[src/rtl/axi_chan_fifo.sv]
// Single-clock valid/ready FIFO for AXI channel beats with occupancy, almost-full and high-water telemetry.
// Define AXI_FIFO_BYPASS_EN for a zero-cycle cut-through path when the FIFO is empty.
module axi_chan_fifo #(
  parameter int DATA_W   = 45,
  parameter int DEPTH    = 4,
  parameter int AFULL_TH = DEPTH - 1,
  parameter int ADDR_W   = $clog2(DEPTH)
) (
  input  logic              clk,
  input  logic              rst,
  input  logic              flush,
  input  logic              s_valid,
  output logic              s_ready,
  input  logic [DATA_W-1:0] s_data,
  output logic              m_valid,
  input  logic              m_ready,
  output logic [DATA_W-1:0] m_data,
  output logic [ADDR_W:0]   count,
  output logic              almost_full,
  output logic [ADDR_W:0]   high_water
);

  localparam logic [ADDR_W:0] AFULL_TH_C = (ADDR_W+1)'(AFULL_TH);
  localparam logic [ADDR_W:0] PTR_ZERO   = {(ADDR_W+1){1'b0}};

  logic [DATA_W-1:0] mem_q [DEPTH];
  logic [ADDR_W:0]   wptr_q, wptr_d;
  logic [ADDR_W:0]   rptr_q, rptr_d;
  logic [ADDR_W:0]   hw_q, hw_d;
  logic [ADDR_W:0]   count_d;
  logic              empty_s, full_s, push_s, pop_s, bypass_s;

  // Status flags and handshake outputs derived from the registered pointers.
  always_comb begin
    empty_s     = (wptr_q == rptr_q);
    full_s      = (wptr_q[ADDR_W] != rptr_q[ADDR_W]) &&
                  (wptr_q[ADDR_W-1:0] == rptr_q[ADDR_W-1:0]);
    count       = wptr_q - rptr_q;
    almost_full = (count >= AFULL_TH_C);
    s_ready     = !full_s;
    high_water  = hw_q;
`ifdef AXI_FIFO_BYPASS_EN
    // An empty FIFO presents the upstream beat directly; if taken it is never stored.
    bypass_s    = empty_s && s_valid && m_ready;
    m_valid     = empty_s ? s_valid : 1'b1;
    m_data      = empty_s ? s_data : mem_q[rptr_q[ADDR_W-1:0]];
`else
    bypass_s    = 1'b0;
    m_valid     = !empty_s;
    m_data      = mem_q[rptr_q[ADDR_W-1:0]];
`endif
    push_s      = s_valid && s_ready && !bypass_s;
    pop_s       = !empty_s && m_ready;
  end

  // Next-state pointers and high-water mark; flush overrides any handshake.
  always_comb begin
    wptr_d  = wptr_q;
    rptr_d  = rptr_q;
    hw_d    = hw_q;
    count_d = PTR_ZERO;
    if (flush) begin
      wptr_d = PTR_ZERO;
      rptr_d = PTR_ZERO;
      hw_d   = PTR_ZERO;
    end else begin
      wptr_d  = wptr_q + {{ADDR_W{1'b0}}, push_s};
      rptr_d  = rptr_q + {{ADDR_W{1'b0}}, pop_s};
      count_d = wptr_d - rptr_d;
      if (count_d > hw_q) begin
        hw_d = count_d;
      end else begin
        hw_d = hw_q;
      end
    end
  end

  // Pointer and telemetry registers.
  always_ff @(posedge clk or negedge rst) begin
    if (!rst) begin
      wptr_q <= PTR_ZERO;
      rptr_q <= PTR_ZERO;
      hw_q   <= PTR_ZERO;
    end else begin
      wptr_q <= wptr_d;
      rptr_q <= rptr_d;
      hw_q   <= hw_d;
    end
  end

  // Payload storage; intentionally not reset, and left untouched by flush.
  always_ff @(posedge clk) begin
    if (push_s && !flush) begin
      mem_q[wptr_q[ADDR_W-1:0]] <= s_data;
    end
  end

endmodule

[config.mk]
export PLATFORM = ihp-sg13g2
export DESIGN_NAME = axi_chan_fifo
export DESIGN_NICKNAME = d
export VERILOG_FILES = /design/src/rtl/axi_chan_fifo.sv
export SDC_FILE = /design/constraint.sdc
export NUM_CORES = 1
export LEC_CHECK = 0
export ABC_AREA = 1
export BUFFER_PORTS_ARGS = -buffer_cell sg13g2_buf_2
export CORE_ASPECT_RATIO = 1.25
export CORE_MARGIN = 20
export CORE_UTILIZATION = 52
export DETAILED_ROUTE_END_ITERATION = 10
export PLACE_DENSITY = 0.79
export SETUP_SLACK_MARGIN = 0.3
export SYNTH_ARGS = -nofsm -noshare
export SYNTH_HDL_FRONTEND = slang
export SYNTH_SLANG_ARGS = --single-unit
[constraint.sdc]
create_clock -name clk -period 1.35 [get_ports clk]
set_clock_uncertainty 0.05 [all_clocks]
set_input_delay 0.27 -clock clk [delete_from_list [all_inputs] [get_ports clk]]
set_output_delay 0.27 -clock clk [all_outputs]
set_load 0.02 [all_outputs]
[ihp-sg13g2_excerpts/config.mk]
# Excerpt of ihp-sg13g2/config.mk
# The design's config.mk overrides what is set with ?=.
export DONT_USE_CELLS += \
sg13g2_lgcp_1 \
sg13g2_sighold \
sg13g2_slgcp_1 \
sg13g2_dfrbp_2
export MIN_ROUTING_LAYER    ?= Metal2
export MAX_ROUTING_LAYER    ?= Metal5
[ihp-sg13g2_excerpts/tech.lef]
# Excerpt of ihp-sg13g2/lef/sg13g2_tech.lef
LAYER Metal1
  TYPE ROUTING ;
  DIRECTION HORIZONTAL ;
  PITCH 0.42 ;
  WIDTH 0.16 ;
END Metal1
LAYER Metal2
  TYPE ROUTING ;
  DIRECTION VERTICAL ;
  PITCH 0.48 ;
  WIDTH 0.20 ;
END Metal2
LAYER Metal3
  TYPE ROUTING ;
  DIRECTION HORIZONTAL ;
  PITCH 0.42 ;
  WIDTH 0.20 ;
END Metal3
LAYER Metal4
  TYPE ROUTING ;
  DIRECTION VERTICAL ;
  PITCH 0.48 ;
  WIDTH 0.20 ;
END Metal4
LAYER Metal5
  TYPE ROUTING ;
  DIRECTION HORIZONTAL ;
  PITCH 0.42 ;
  WIDTH 0.20 ;
END Metal5
# Excerpt of ihp-sg13g2/lef/sg13g2_stdcell.lef
SITE CoreSite
  CLASS CORE ;
  SIZE 0.48 BY 3.78 ;
END CoreSite
[ihp-sg13g2_excerpts/setRC.tcl]
# Excerpt of ihp-sg13g2/setRC.tcl
# kohm/um and pF/um, for estimates until the routed wires are extracted.
set_layer_rc -layer Metal2 -resistance 2.53519E-03 -capacitance 1.69121E-04
set_layer_rc -layer Metal3 -resistance 1.54329E-03 -capacitance 1.82832E-04
set_layer_rc -layer Metal4 -resistance 6.31424E-04 -capacitance 1.66454E-04
set_layer_rc -layer Metal5 -resistance 6.84051E-04 -capacitance 8.57431E-05
set_wire_rc -signal -resistance 2.07259E-03 -capacitance 1.73072E-04
set_wire_rc -clock -resistance 2.48603E-03 -capacitance 1.44812E-04
[ihp-sg13g2_excerpts/cells.lib]
/* Parts of the Liberty data used for synthesis and timing (excerpt, values as in the source). It
   holds, for a selection of cell families, the type with the most total area after synthesis (run
   1). Some cells of the worst setup path after layout (run 1) are included. Some of that path's
   arcs have their delay table, with only the index points near the path's slews and loads. Of an
   arc's conditions, only those that set its delay on the path are kept. Further tables are
   examples, with their first few index points only. Everything else is left out. */
/* ihp-sg13g2/lib/sg13g2_stdcell_typ_1p20V_25C.lib */
library (sg13g2_stdcell_typ_1p20V_25C) {
  delay_model : table_lookup;
  capacitive_load_unit (1,pf);
  leakage_power_unit : "1pW";
  time_unit : "1ns";
  voltage_unit : "1V";
  input_threshold_pct_fall : 50;
  input_threshold_pct_rise : 50;
  nom_temperature : 25;
  nom_voltage : 1.2;
  output_threshold_pct_fall : 50;
  output_threshold_pct_rise : 50;
  slew_lower_threshold_pct_fall : 20;
  slew_lower_threshold_pct_rise : 20;
  slew_upper_threshold_pct_fall : 80;
  slew_upper_threshold_pct_rise : 80;
  operating_conditions (sg13g2_stdcell_typ_1p20V_25C) {
    process : 1;
    temperature : 25;
    voltage : 1.2;
  }
  power_lut_template (POWER_7x7ds1) {
    variable_1 : input_transition_time;
    variable_2 : total_output_net_capacitance;
  }
  lu_table_template (TIMING_DELAY_7x7ds1) {
    variable_1 : input_net_transition;
    variable_2 : total_output_net_capacitance;
  }
  power_lut_template (passive_POWER_7x1ds1) {
    variable_1 : input_transition_time;
  }
  cell (sg13g2_buf_4) {
    area : 14.5152;
    pin (X) {
      direction : "output";
      function : "A";
      timing () {
        related_pin : "A";
        timing_sense : positive_unate;
        timing_type : combinational;
        cell_rise (TIMING_DELAY_7x7ds1) {
          index_1 ("0.0186, 0.0966, 0.174");
          index_2 ("0.001, 0.0936, 0.156");
          values ( \
            "0.0708627, 0.146472, 0.190494", \
            "0.112562, 0.189354, 0.233147", \
            "0.142069, 0.221334, 0.264958" \
          );
        }
      }
    }
    pin (A) {
      direction : "input";
      capacitance : 0.00370215;
    }
  }
  cell (sg13g2_dfrbpq_1) {
    area : 48.9888;
    cell_leakage_power : 510.516;
    pin (Q) {
      direction : "output";
      function : "IQ";
    }
    pin (CLK) {
      direction : "input";
      capacitance : 0.00276968;
      internal_power () {
        rise_power (passive_POWER_7x1ds1) {
          index_1 ("0.0186, 0.0966, 0.174");
          values ( \
            "0.0110468, 0.0106605, 0.0106869" \
          );
        }
      }
    }
    pin (D) {
      direction : "input";
      capacitance : 0.00141962;
    }
    pin (RESET_B) {
      direction : "input";
      capacitance : 0.00508666;
    }
    ff (IQ,IQN) {
      clear : "RESET_B'";
      clocked_on : "CLK";
      next_state : "D";
    }
  }
  cell (sg13g2_dfrbpq_2) {
    area : 50.8032;
    pin (Q) {
      direction : "output";
      function : "IQ";
      timing () {
        related_pin : "CLK";
        timing_sense : non_unate;
        timing_type : rising_edge;
        cell_fall (TIMING_DELAY_7x7ds1) {
          index_1 ("0.0186, 0.0966, 0.174");
          index_2 ("0.001, 0.0468, 0.078");
          values ( \
            "0.166796, 0.229169, 0.264228", \
            "0.204373, 0.266674, 0.301771", \
            "0.229688, 0.291984, 0.327085" \
          );
        }
      }
    }
    pin (CLK) {
      direction : "input";
      capacitance : 0.00277906;
    }
    pin (D) {
      direction : "input";
      capacitance : 0.00142328;
    }
    pin (RESET_B) {
      direction : "input";
      capacitance : 0.00513072;
    }
    ff (IQ,IQN) {
      clear : "RESET_B'";
      clocked_on : "CLK";
      next_state : "D";
    }
  }
  cell (sg13g2_nand2_1) {
    area : 7.2576;
    cell_leakage_power : 81.2456;
    pin (Y) {
      direction : "output";
      function : "!(A*B)";
      timing () {
        related_pin : "A";
        timing_sense : negative_unate;
        timing_type : combinational;
        cell_rise (TIMING_DELAY_7x7ds1) {
          index_1 ("0.0186, 0.0966, 0.174");
          index_2 ("0.001, 0.0234, 0.039");
          values ( \
            "0.022718, 0.0868603, 0.130096", \
            "0.0437056, 0.129513, 0.174291", \
            "0.0541793, 0.163308, 0.213434" \
          );
        }
      }
      internal_power () {
        related_pin : "B";
        rise_power (POWER_7x7ds1) {
          index_1 ("0.0186, 0.0966, 0.174");
          index_2 ("0.001, 0.0234");
          values ( \
            "0.00191815, 0.00206323", \
            "0.00176814, 0.00192937", \
            "0.00188254, 0.00186873" \
          );
        }
      }
    }
    pin (A) {
      direction : "input";
      capacitance : 0.00288593;
    }
    pin (B) {
      direction : "input";
      capacitance : 0.00297812;
    }
  }
  cell (sg13g2_o21ai_1) {
    area : 9.072;
    cell_leakage_power : 126.64;
    pin (Y) {
      direction : "output";
      function : "!((A1+A2)*B1)";
    }
    pin (A1) {
      direction : "input";
      capacitance : 0.00337155;
    }
    pin (A2) {
      direction : "input";
      capacitance : 0.0033406;
    }
    pin (B1) {
      direction : "input";
      capacitance : 0.00320963;
    }
  }
  cell (sg13g2_xnor2_1) {
    area : 14.5152;
    pin (Y) {
      direction : "output";
      function : "!(A^B)";
      timing () {
        related_pin : "B";
        timing_sense : positive_unate;
        timing_type : combinational;
        when : "A";
        cell_fall (TIMING_DELAY_7x7ds1) {
          index_1 ("0.0186, 0.0966");
          index_2 ("0.001, 0.0234");
          values ( \
            "0.0719399, 0.16319", \
            "0.103958, 0.197621" \
          );
        }
      }
    }
    pin (A) {
      direction : "input";
      capacitance : 0.00562179;
    }
    pin (B) {
      direction : "input";
      capacitance : 0.00508831;
    }
  }
}
== Use of the excerpt's cells after synthesis (run 1) ==
{| class="wikitable"
|+ Instances and area
! library cell !! number !! area of all instances (um^2)
|-
| dfrbpq_1 || 189 || 9,258.9
|-
| nand2_1 || 287 || 2,082.9
|-
| o21ai_1 || 181 || 1,642.0
|-
| xnor2_1 || 12 || 174.2
|-
| other types (21) || 319 || 2,729.0
|-
| total || 988 || 15,887.0
|}

== Worst setup path after layout (run 1), arc by arc ==
With extracted wires. A load is pins plus wire; the timer also models wire resistance, so a delay can differ from the table's value at that load.

* Path type: register to register
* Launch clock arrival: 0.3877 ns

{| class="wikitable"
|+ Arc by arc
! library cell !! timing arc !! edge in and out !! input wire delay (ns) !! input slew (ns) !! load capacitance (pF) !! arc delay (ns)
|-
| dfrbpq_2 || CLK->Q || rise->fall || 0.0000 || 0.0387 || 0.0146 || 0.1949
|-
| xnor2_1 || B->Y || fall->fall || 0.0003 || 0.0355 || 0.0117 || 0.1227
|-
| buf_2 || A->X || fall->fall || 0.0002 || 0.0858 || 0.0162 || 0.1130
|-
| nand3_1 || C->Y || fall->rise || 0.0003 || 0.0384 || 0.0073 || 0.0581
|-
| buf_4 || A->X || rise->rise || 0.0001 || 0.0571 || 0.0307 || 0.1156
|-
| nand3_1 || C->Y || rise->fall || 0.0005 || 0.0468 || 0.0207 || 0.1869
|-
| nand2_2 || A->Y || fall->rise || 0.0001 || 0.1939 || 0.0300 || 0.1253
|-
| inv_2 || A->Y || rise->fall || 0.0004 || 0.1038 || 0.0177 || 0.0660
|-
| nand2_1 || A->Y || fall->rise || 0.0002 || 0.0472 || 0.0138 || 0.0714
|-
| nand3_1 || A->Y || rise->fall || 0.0003 || 0.0735 || 0.0122 || 0.1343
|-
| nand2_1 || A->Y || fall->rise || 0.0002 || 0.1257 || 0.0131 || 0.0985
|-
| nand3_1 || B->Y || rise->fall || 0.0003 || 0.0802 || 0.0180 || 0.1816
|-
| nand2_2 || B->Y || fall->rise || 0.0005 || 0.1723 || 0.0077 || 0.0765
|-
| nand2_2 || A->Y || rise->fall || 0.0001 || 0.0553 || 0.0189 || 0.0806
|-
| nand2_2 || B->Y || fall->rise || 0.0004 || 0.0711 || 0.0188 || 0.0712
|-
| nand2_2 || A->Y || rise->fall || 0.0002 || 0.0578 || 0.0114 || 0.0634
|-
| nand2_2 || A->Y || fall->rise || 0.0001 || 0.0505 || 0.0058 || 0.0361
|}

* Arrival: 2.1881 ns
* Required time: 1.5659 ns
* Path slack: -0.6222 ns

==> metrics.md, run 1 <==
| Metric | Value |
|---|---|
| Status | `finished with violations` |
| Failing checks | `fanout limit, setup timing` |
| Worst Slack Setup Final | `-622 ps` |
| RSZ-0062 raised after global routing | `true` |
| Setup CP Type | `reg -> reg` |
| Yosys top cell by area | `dfrbpq_1` |
| H-tree Lvls | `5` |
| Largest net degree at the start of global routing | `17` |
| Routed Antenna Nets | `0` |
| Initial Util | `0.539` |
| Pre-CTS setup slack | `-197 ps` |
| Pwr Total | `21400 uW` |
| Root Driver | `buf_8` |
| Clock Pin Slew Worst Setup and Hold Paths | `40 ps` |
| WL final | `64700 um` |
| Prevailing post-synth register cell | `dfrbpq_1` |
| Die height | `235 um` |
| Commonest cells in the netlist | `287 x nand2_1, 189 x dfrbpq_1, 181 x o21ai_1` |
| Placed cells | `1359` |
| Most common cell in the netlist | `nand2_1` |
| Nets | `1562` |
| DP Wirelength | `24100 um` |
| Fin crit share | `1.46` |
| Tap Cells | `0` |
| Relative slew margins | `0.898` |
| Min Tclk post-route | `1970 ps` |
| Seq/Total Area, Yosys | `0.583` |
| Grt total ovfl | `0` |
| Die Span X | `196 um` |
| Register-to-Register Path Depth | `16` |
| Core Footprint | `29500 um2` |
| Die area | `46200 um2` |
| I/O pin cnt | `104` |
| Leak | `0.509 uW` |
| Vias per inst | `7.18` |
| Clock Latency Late Sink | `390 ps` |
| Fillers | `370` |
| Critical Path Start Type | `flop` |
| # DRC | `0` |
| Final hold vios | `0` |
| Synth area leaders | `dfrbpq_1 58%, nand2_1 13%, o21ai_1 10%, a21oi_1 5.3%, buf_1 3.2%` |
| CTS tree | `built` |
| CTS buffer count | `49` |
| CTS Buffer Depth | `3` |
| First-pass GRT wire length | `72600 um` |
| Hold WS | `89.2 ps` |
| Worst Hold Class | `in -> reg` |
| Tot GR Track Use | `0.140` |
| Initial antenna violation count | `0` |
| Synth top area share | `0.583` |
| Synth Instances | `988` |
| Starting DRT DRC Count | `1518` |
| Synth warnings | `1` |
| Max cap viols | `0` |
| Clock sinks | `189` |
| Area Growth Syn to Fin | `78.5%` |
| Num rows | `50` |
| IO buf count | `103` |
| Hold path depth | `3` |
| Slew at the pin with the worst max-slew slack | `257 ps` |
| Pre-Repair DR Iteration Count | `5` |
| Total power per unit cell area | `755 nW/um2` |
| CP Data Required Time | `1570 ps` |
| CP max FO | `4` |
| Fin. max-slew vios | `0` |
| Finish-stage setup viols | `238` |
| Average cell area after synthesis | `16.1 um2` |
| Vias in the first global route | `9371` |
| GPL Wtd Cong | `0.518` |
| Wire length per cell | `42.7 um` |
| Worst setup EP type | `flop` |
| Max-fanout violation count | `1` |
| Inserted Diodes | `0` |
| Cell area after synthesis | `15900 um2` |
| Max VDD drop | `0.00680 V` |
| Final Non-Filler Cells | `1514` |
| Achievable Freq | `507 MHz` |
| Vias | `10863` |
| Share of cells above drive strength 1 | `0.459` |
| Unique masters post-synth | `25` |
| CP arrival | `2190 ps` |
| Yosys reg bits | `189` |
==> cell type report <==
cell class,count,area [um2],share of cell area
Timing Repair Buffer,368,8910,0.314
Sequential cell,189,9270,0.327
Tie cell,180,1310,0.0461
Clock buffer,50,1510,0.0533
Multi-Input combinational cell,665,6960,0.245
Inverter,59,386,0.0136
Clock inverter,3,16.3,0.000576
==> stage by stage <==
stage	utilization	setup TNS, ps	instance area [um2]
floorplan	-	-1700	18300
global placement	0.660	-5230	19500
detailed placement	0.660	-10620	19500
CTS	0.894	-25950	26400
global route	0.962	-99270	28400
finish	0.962	-84670	28400
==> worst max-delay path, cell delays in order (launching register included) <==
cell and delay [ps]:
dfrbpq_2 190, xnor2_1 120, buf_2 110, nand3_1 60
buf_4 120, nand3_1 190, nand2_2 130, inv_2 70
nand2_1 70, nand3_1 130, nand2_1 100, nand3_1 180
nand2_2 80, nand2_2 80, nand2_2 70, nand2_2 60
nand2_2 40
==> path summary, 6_finish.rpt <==
| kind | from | end | slack [ps] |
|---|---|---|---|
| hold reg to reg | mem_q[0][22] | mem_q[0][22] | 240 |
| setup / recovery | wptr_q[1] | high_water[0] | -620 |
| setup reg to reg | wptr_q[1] | high_water[0] | -620 |
| min in group asynchronous | rst | high_water[0] | 380 |
| max in group asynchronous | rst | rptr_q[1] | 550 |
| hold / removal | s_data[36] | mem_q[3][36] | 90 |
==> registers in the layout, indices dropped and copies added, names as in the netlist <==
name,cells
high_water,3
mem_q,180
rptr_q,3
wptr_q,3
==> timing repair <==
item / 4_1_cts / 5_1_grt
gates resized for setup: 540 / 167
setup buffers: 51 / 50
cloned: 0 / 0
setup endpoints to repair: 240 / 243
hold endpoints to repair: 0 / 2
pin swaps: 59 / 65
hold buffers: 0 / 1
==> metal layers <==
metal	routed length, um	track usage	vias to the layer above
Metal3	22300	0.175	1168
Metal5	107	0	-
Metal4	11000	0.0248	22
Metal1	-	-	4331
Metal2	31400	0.389	5342
==> power by group <==
group | internal [uW] | switching, uW
sequential | 9460 | 956
clock | 3540 | 2070
combinational | 2610 | 2760
total | 15600 | 5790
==> cells by family after synthesis <==
kind of cell              synth area share
buffers and inverters               0.0580
AOI/OAI and AO/OA                    0.189
other                             0.000457
xor gates and xnor gates            0.0128
DFF                                  0.583
and+or+nand+nor                      0.157
==> placed cells by master (no fill, tap or decap), drive strengths merged <==
cell / n
a22oi: 45
and3: 2
dlygate4sd3: 1
nand2: 300
nor2b: 1
buf: 417
inv: 62
tiehi: 180
nand3: 12
a21oi: 94
nand4: 3
a21o: 1
nand2b: 1
dfrbpq: 189
xor2: 2
nor2: 10
or2: 1
o21ai: 181
xnor2: 12
Power figures use the tool's default switching activity.
==> run 2, diff against run 1 <==
Settings changed: ABC_AREA 1 to unset, PLACE_DENSITY 0.79 to 0.8, SKIP_CTS_REPAIR_TIMING set to 1.
==> run 2 against run 1 <==
Effect of this change: the run still ends with fanout limit, setup timing unresolved; synthesized area fell by 3.2%; fmax rose by 8.0%; die area fell by 2.6%; combinational power fell by 22%; final area fell by 27%; non-clock buffer count fell by 154; register-to-register slack improved by 150 ps; clock power fell by 6.2%; setup slack improved by 150 ps; sequential power fell by 4%.
==> metrics.md, run 2 <==
| Metric | Value |
|---|---|
| Status | `finished with violations` |
| Failing checks | `fanout limit, setup timing` |
| Yosys top cell by area | `dfrbpq_1` |
| Relative slew margins | `0.902 (+0.00468)` |
| Synth area leaders | `dfrbpq_1 60%, mux2_1 21%, mux4_1 11%, buf_1 1.6%, nor2_1 0.75%` |
| Yosys reg bits | `189 (unchanged)` |
| Most common cell after layout, fill and taps aside | `dfrbpq_1` |
| Prevailing post-synth register cell | `dfrbpq_1` |
| Vias per inst | `5.73 (-20%)` |
| Final hold vios | `0 (unchanged)` |
| CP top delay family | `XOR/XNOR gates` |
| Routed Antenna Nets | `0 (unchanged)` |
| Reg power frac | `0.513 (+0.026)` |
| Sw Share | `0.208 (-0.0625)` |
| Achievable Freq | `548 MHz (+8.0%)` |
| GPL Wtd Cong | `0.510 (-1.7%)` |
| Slew at the pin with the worst max-slew slack | `245 ps (-11.7 ps)` |
| Worst setup EP type | `flop` |
| Total power per unit cell area | `934 nW/um2 (+24%)` |
| Complex-gate fraction of the synthesized area | `0.0136 (-0.175)` |
| Crit path cell chain | `xnor2_1 > nand3_1 > buf_2 > buf_1 > nand4_1 > xor2_1 > xnor2_1 > or3_1 > a22oi_1 > o21ai_1 > mux2_1` |
| Synth warnings | `1 (unchanged)` |
| CP Data Required Time | `1560 ps (about the same)` |
| Crit-path slowest cell | `nand3_1` |
| Nets | `989 (-37%)` |
| Leak | `0.711 uW (+40%)` |
| Die area | `45000 um2 (-2.6%)` |
| Seq/Total Area, Yosys | `0.602 (+0.0189)` |
| Largest family of logic cells by synthesized area | `multiplexers` |
| Cell area after synthesis | `15400 um2 (-3.2%)` |
| Clock sinks | `189 (unchanged)` |
| Final Non-Filler Cells | `940 (-38%)` |
| Clock Latency Late Sink | `370 ps (-20 ps)` |
| Int Power | `15400 uW (-1.6%)` |
| Commonest cells in the netlist | `189 x dfrbpq_1, 181 x mux2_1, 45 x mux4_1` |
| CP arrival | `2030 ps (-160 ps)` |
| CTS tree | `built` |
| Vias in the first global route | `5990 (-36%)` |
| Pre-Repair DR Iteration Count | `4 (-1)` |
| Setup CP Type | `reg -> reg` |
| Tap Cells | `0 (unchanged)` |
| Max VDD drop | `0.00841 V (+24%)` |
| Clock Pin Slew Worst Setup and Hold Paths | `30 ps (about the same)` |
| Number of flip-flops in the largest register | `180 (unchanged)` |
| RSZ-0062 raised after global routing | `true` |
| Area Growth Syn to Fin | `34.9%` |
| Min Tclk post-route | `1830 ps (-146 ps)` |
| Synth Instances | `533 (-46%)` |
| Tot GR Track Use | `0.0844 (-0.0554)` |
| CP max FO | `3 (-1)` |
| Max-fanout violation count | `1 (unchanged)` |
| Num rows | `50 (unchanged)` |
| Buf+Inv Stages, Crit Path | `2 (-1)` |
| First-pass GRT wire length | `43100 um (-41%)` |
| Most frequent cells in the layout | `187 x dfrbpq_1, 181 x mux2_1, 180 x tiehi` |
| Root Driver | `buf_8` |
| Initial Util | `0.530 (-0.00883)` |
| Wire length per cell | `30.6 um (-28%)` |
| Inserted Diodes | `0 (unchanged)` |
| DP Wirelength | `20900 um (-13%)` |
| I/O pin cnt | `104 (unchanged)` |
| Mux contribution to synthesized area | `0.325 (+0.325)` |
| Fin crit share | `1.35 (-0.108)` |
| Core Footprint | `29000 um2 (-1.5%)` |
| Grt total ovfl | `0 (unchanged)` |
| Simple-Gate Fraction of Synth Area | `0.0244 (-0.133)` |
| Share of cells above drive strength 1 | `0.240 (-0.219)` |
| Most frequent CP cell | `xnor2_1` |
| Critical Path Start Type | `flop` |
| Switching Power | `4030 uW (-30%)` |
| Die height | `232 um (-1.3%)` |
| Vias | `5388 (-50%)` |
| Max cap viols | `0 (unchanged)` |
| Average cell area after synthesis | `28.9 um2 (+80%)` |
| CTS Buffer Depth | `3 (unchanged)` |
| Die Span X | `194 um (-1.3%)` |
| IO buf count | `103 (unchanged)` |
| Initial antenna violation count | `0 (unchanged)` |
| CTS buffer count | `49 (unchanged)` |
| Synth top area share | `0.602 (+0.0189)` |
| Fin. max-slew vios | `0 (unchanged)` |
| WL final | `28700 um (-56%)` |
| Xor-xnor portion of the synthesized cell area | `0.0113 (-0.00147)` |
| Worst Hold Class | `in -> async` |
| Starting DRT DRC Count | `234 (-85%)` |
| # DRC | `0 (unchanged)` |
| Pwr Total | `19400 uW (-9.4%)` |
| Largest net degree at the start of global routing | `17 (unchanged)` |
| Unique masters post-synth | `26 (+4.0%)` |
| Worst Slack Setup Final | `-476 ps (+146 ps)` |
| Gate power share | `0.215 (-0.036)` |
| Most common cell in the netlist | `dfrbpq_1` |
| Clock power share | `0.271 (+0.009)` |
| Finish-stage setup viols | `235 (-1.3%)` |
| H-tree Lvls | `5 (unchanged)` |
| Placed cells | `869 (-36%)` |
| Hold WS | `44.7 ps (-44.4 ps)` |
| Crit-path max cell delay | `200 ps (about the same)` |
## run 2: power by group through the flow
stage               combinational [uW]  sequential, uW  clock, uW
floorplan                         2980            9810          0
global placement                  3850            9920          0
detailed placement                3950           10000          0
CTS                               3990            9950       5280
global route                      4480           10100       5530
finish                            4180            9960       5260
## run 2: stage by stage
step                      TNS, ps  worst slack, ps  utilization  area (um2)
after floorplan             -1360             -348            -       17400
after global placement     -36010             -310        0.639       18500
after detailed placement   -52860             -428        0.639       18500
after CTS                  -80250             -721        0.691       20100
after global routing       -74390             -588        0.715       20800
final                      -57750             -476        0.715       20800
## run 2: path summary, 6_finish.rpt
check                             start  slack (ps)             to  cells after the start
setup reg to reg              rptr_q[0]        -480  high_water[0]                     11
hold / removal                      rst          40  high_water[2]                      1
min in group clk             s_data[17]          60   mem_q[3][17]                      2
max in group asynchronous           rst         950      wptr_q[1]                      2
setup / recovery              rptr_q[0]        -480  high_water[0]                     11
hold reg to reg            mem_q[3][21]         270   mem_q[3][21]                      1
## run 2: cell families (layout without fill, tap and decap cells)
family | count (synthesis) | count (layout)
buffers and inverters | 44 | 272
other | 1 | 180
multiplexers | 226 | 226
flip-flops | 189 | 189
XOR/XNOR | 12 | 12
AO/OA/AOI/OAI | 19 | 19
AND/OR/NAND/NOR | 42 | 42
## run 2: final cells by class
type	instances	area, um2
Clock inverter	3	16.3
Inverter	6	32.7
Sequential cell	189	9260
Tie cell	180	1310
Multi-Input combinational cell	299	5810
Fill cell	1142	8280
Timing Repair Buffer	214	2830
Clock buffer	49	1500
## run 2: layer usage
layer / track usage / up-vias / wire length, um
Metal5: 0 / - / 0
Metal1: - / 2819 / -
Metal3: 0.129 / 79 / 11800
Metal4: 0 / 0 / 450
Metal2: 0.217 / 2490 / 16500
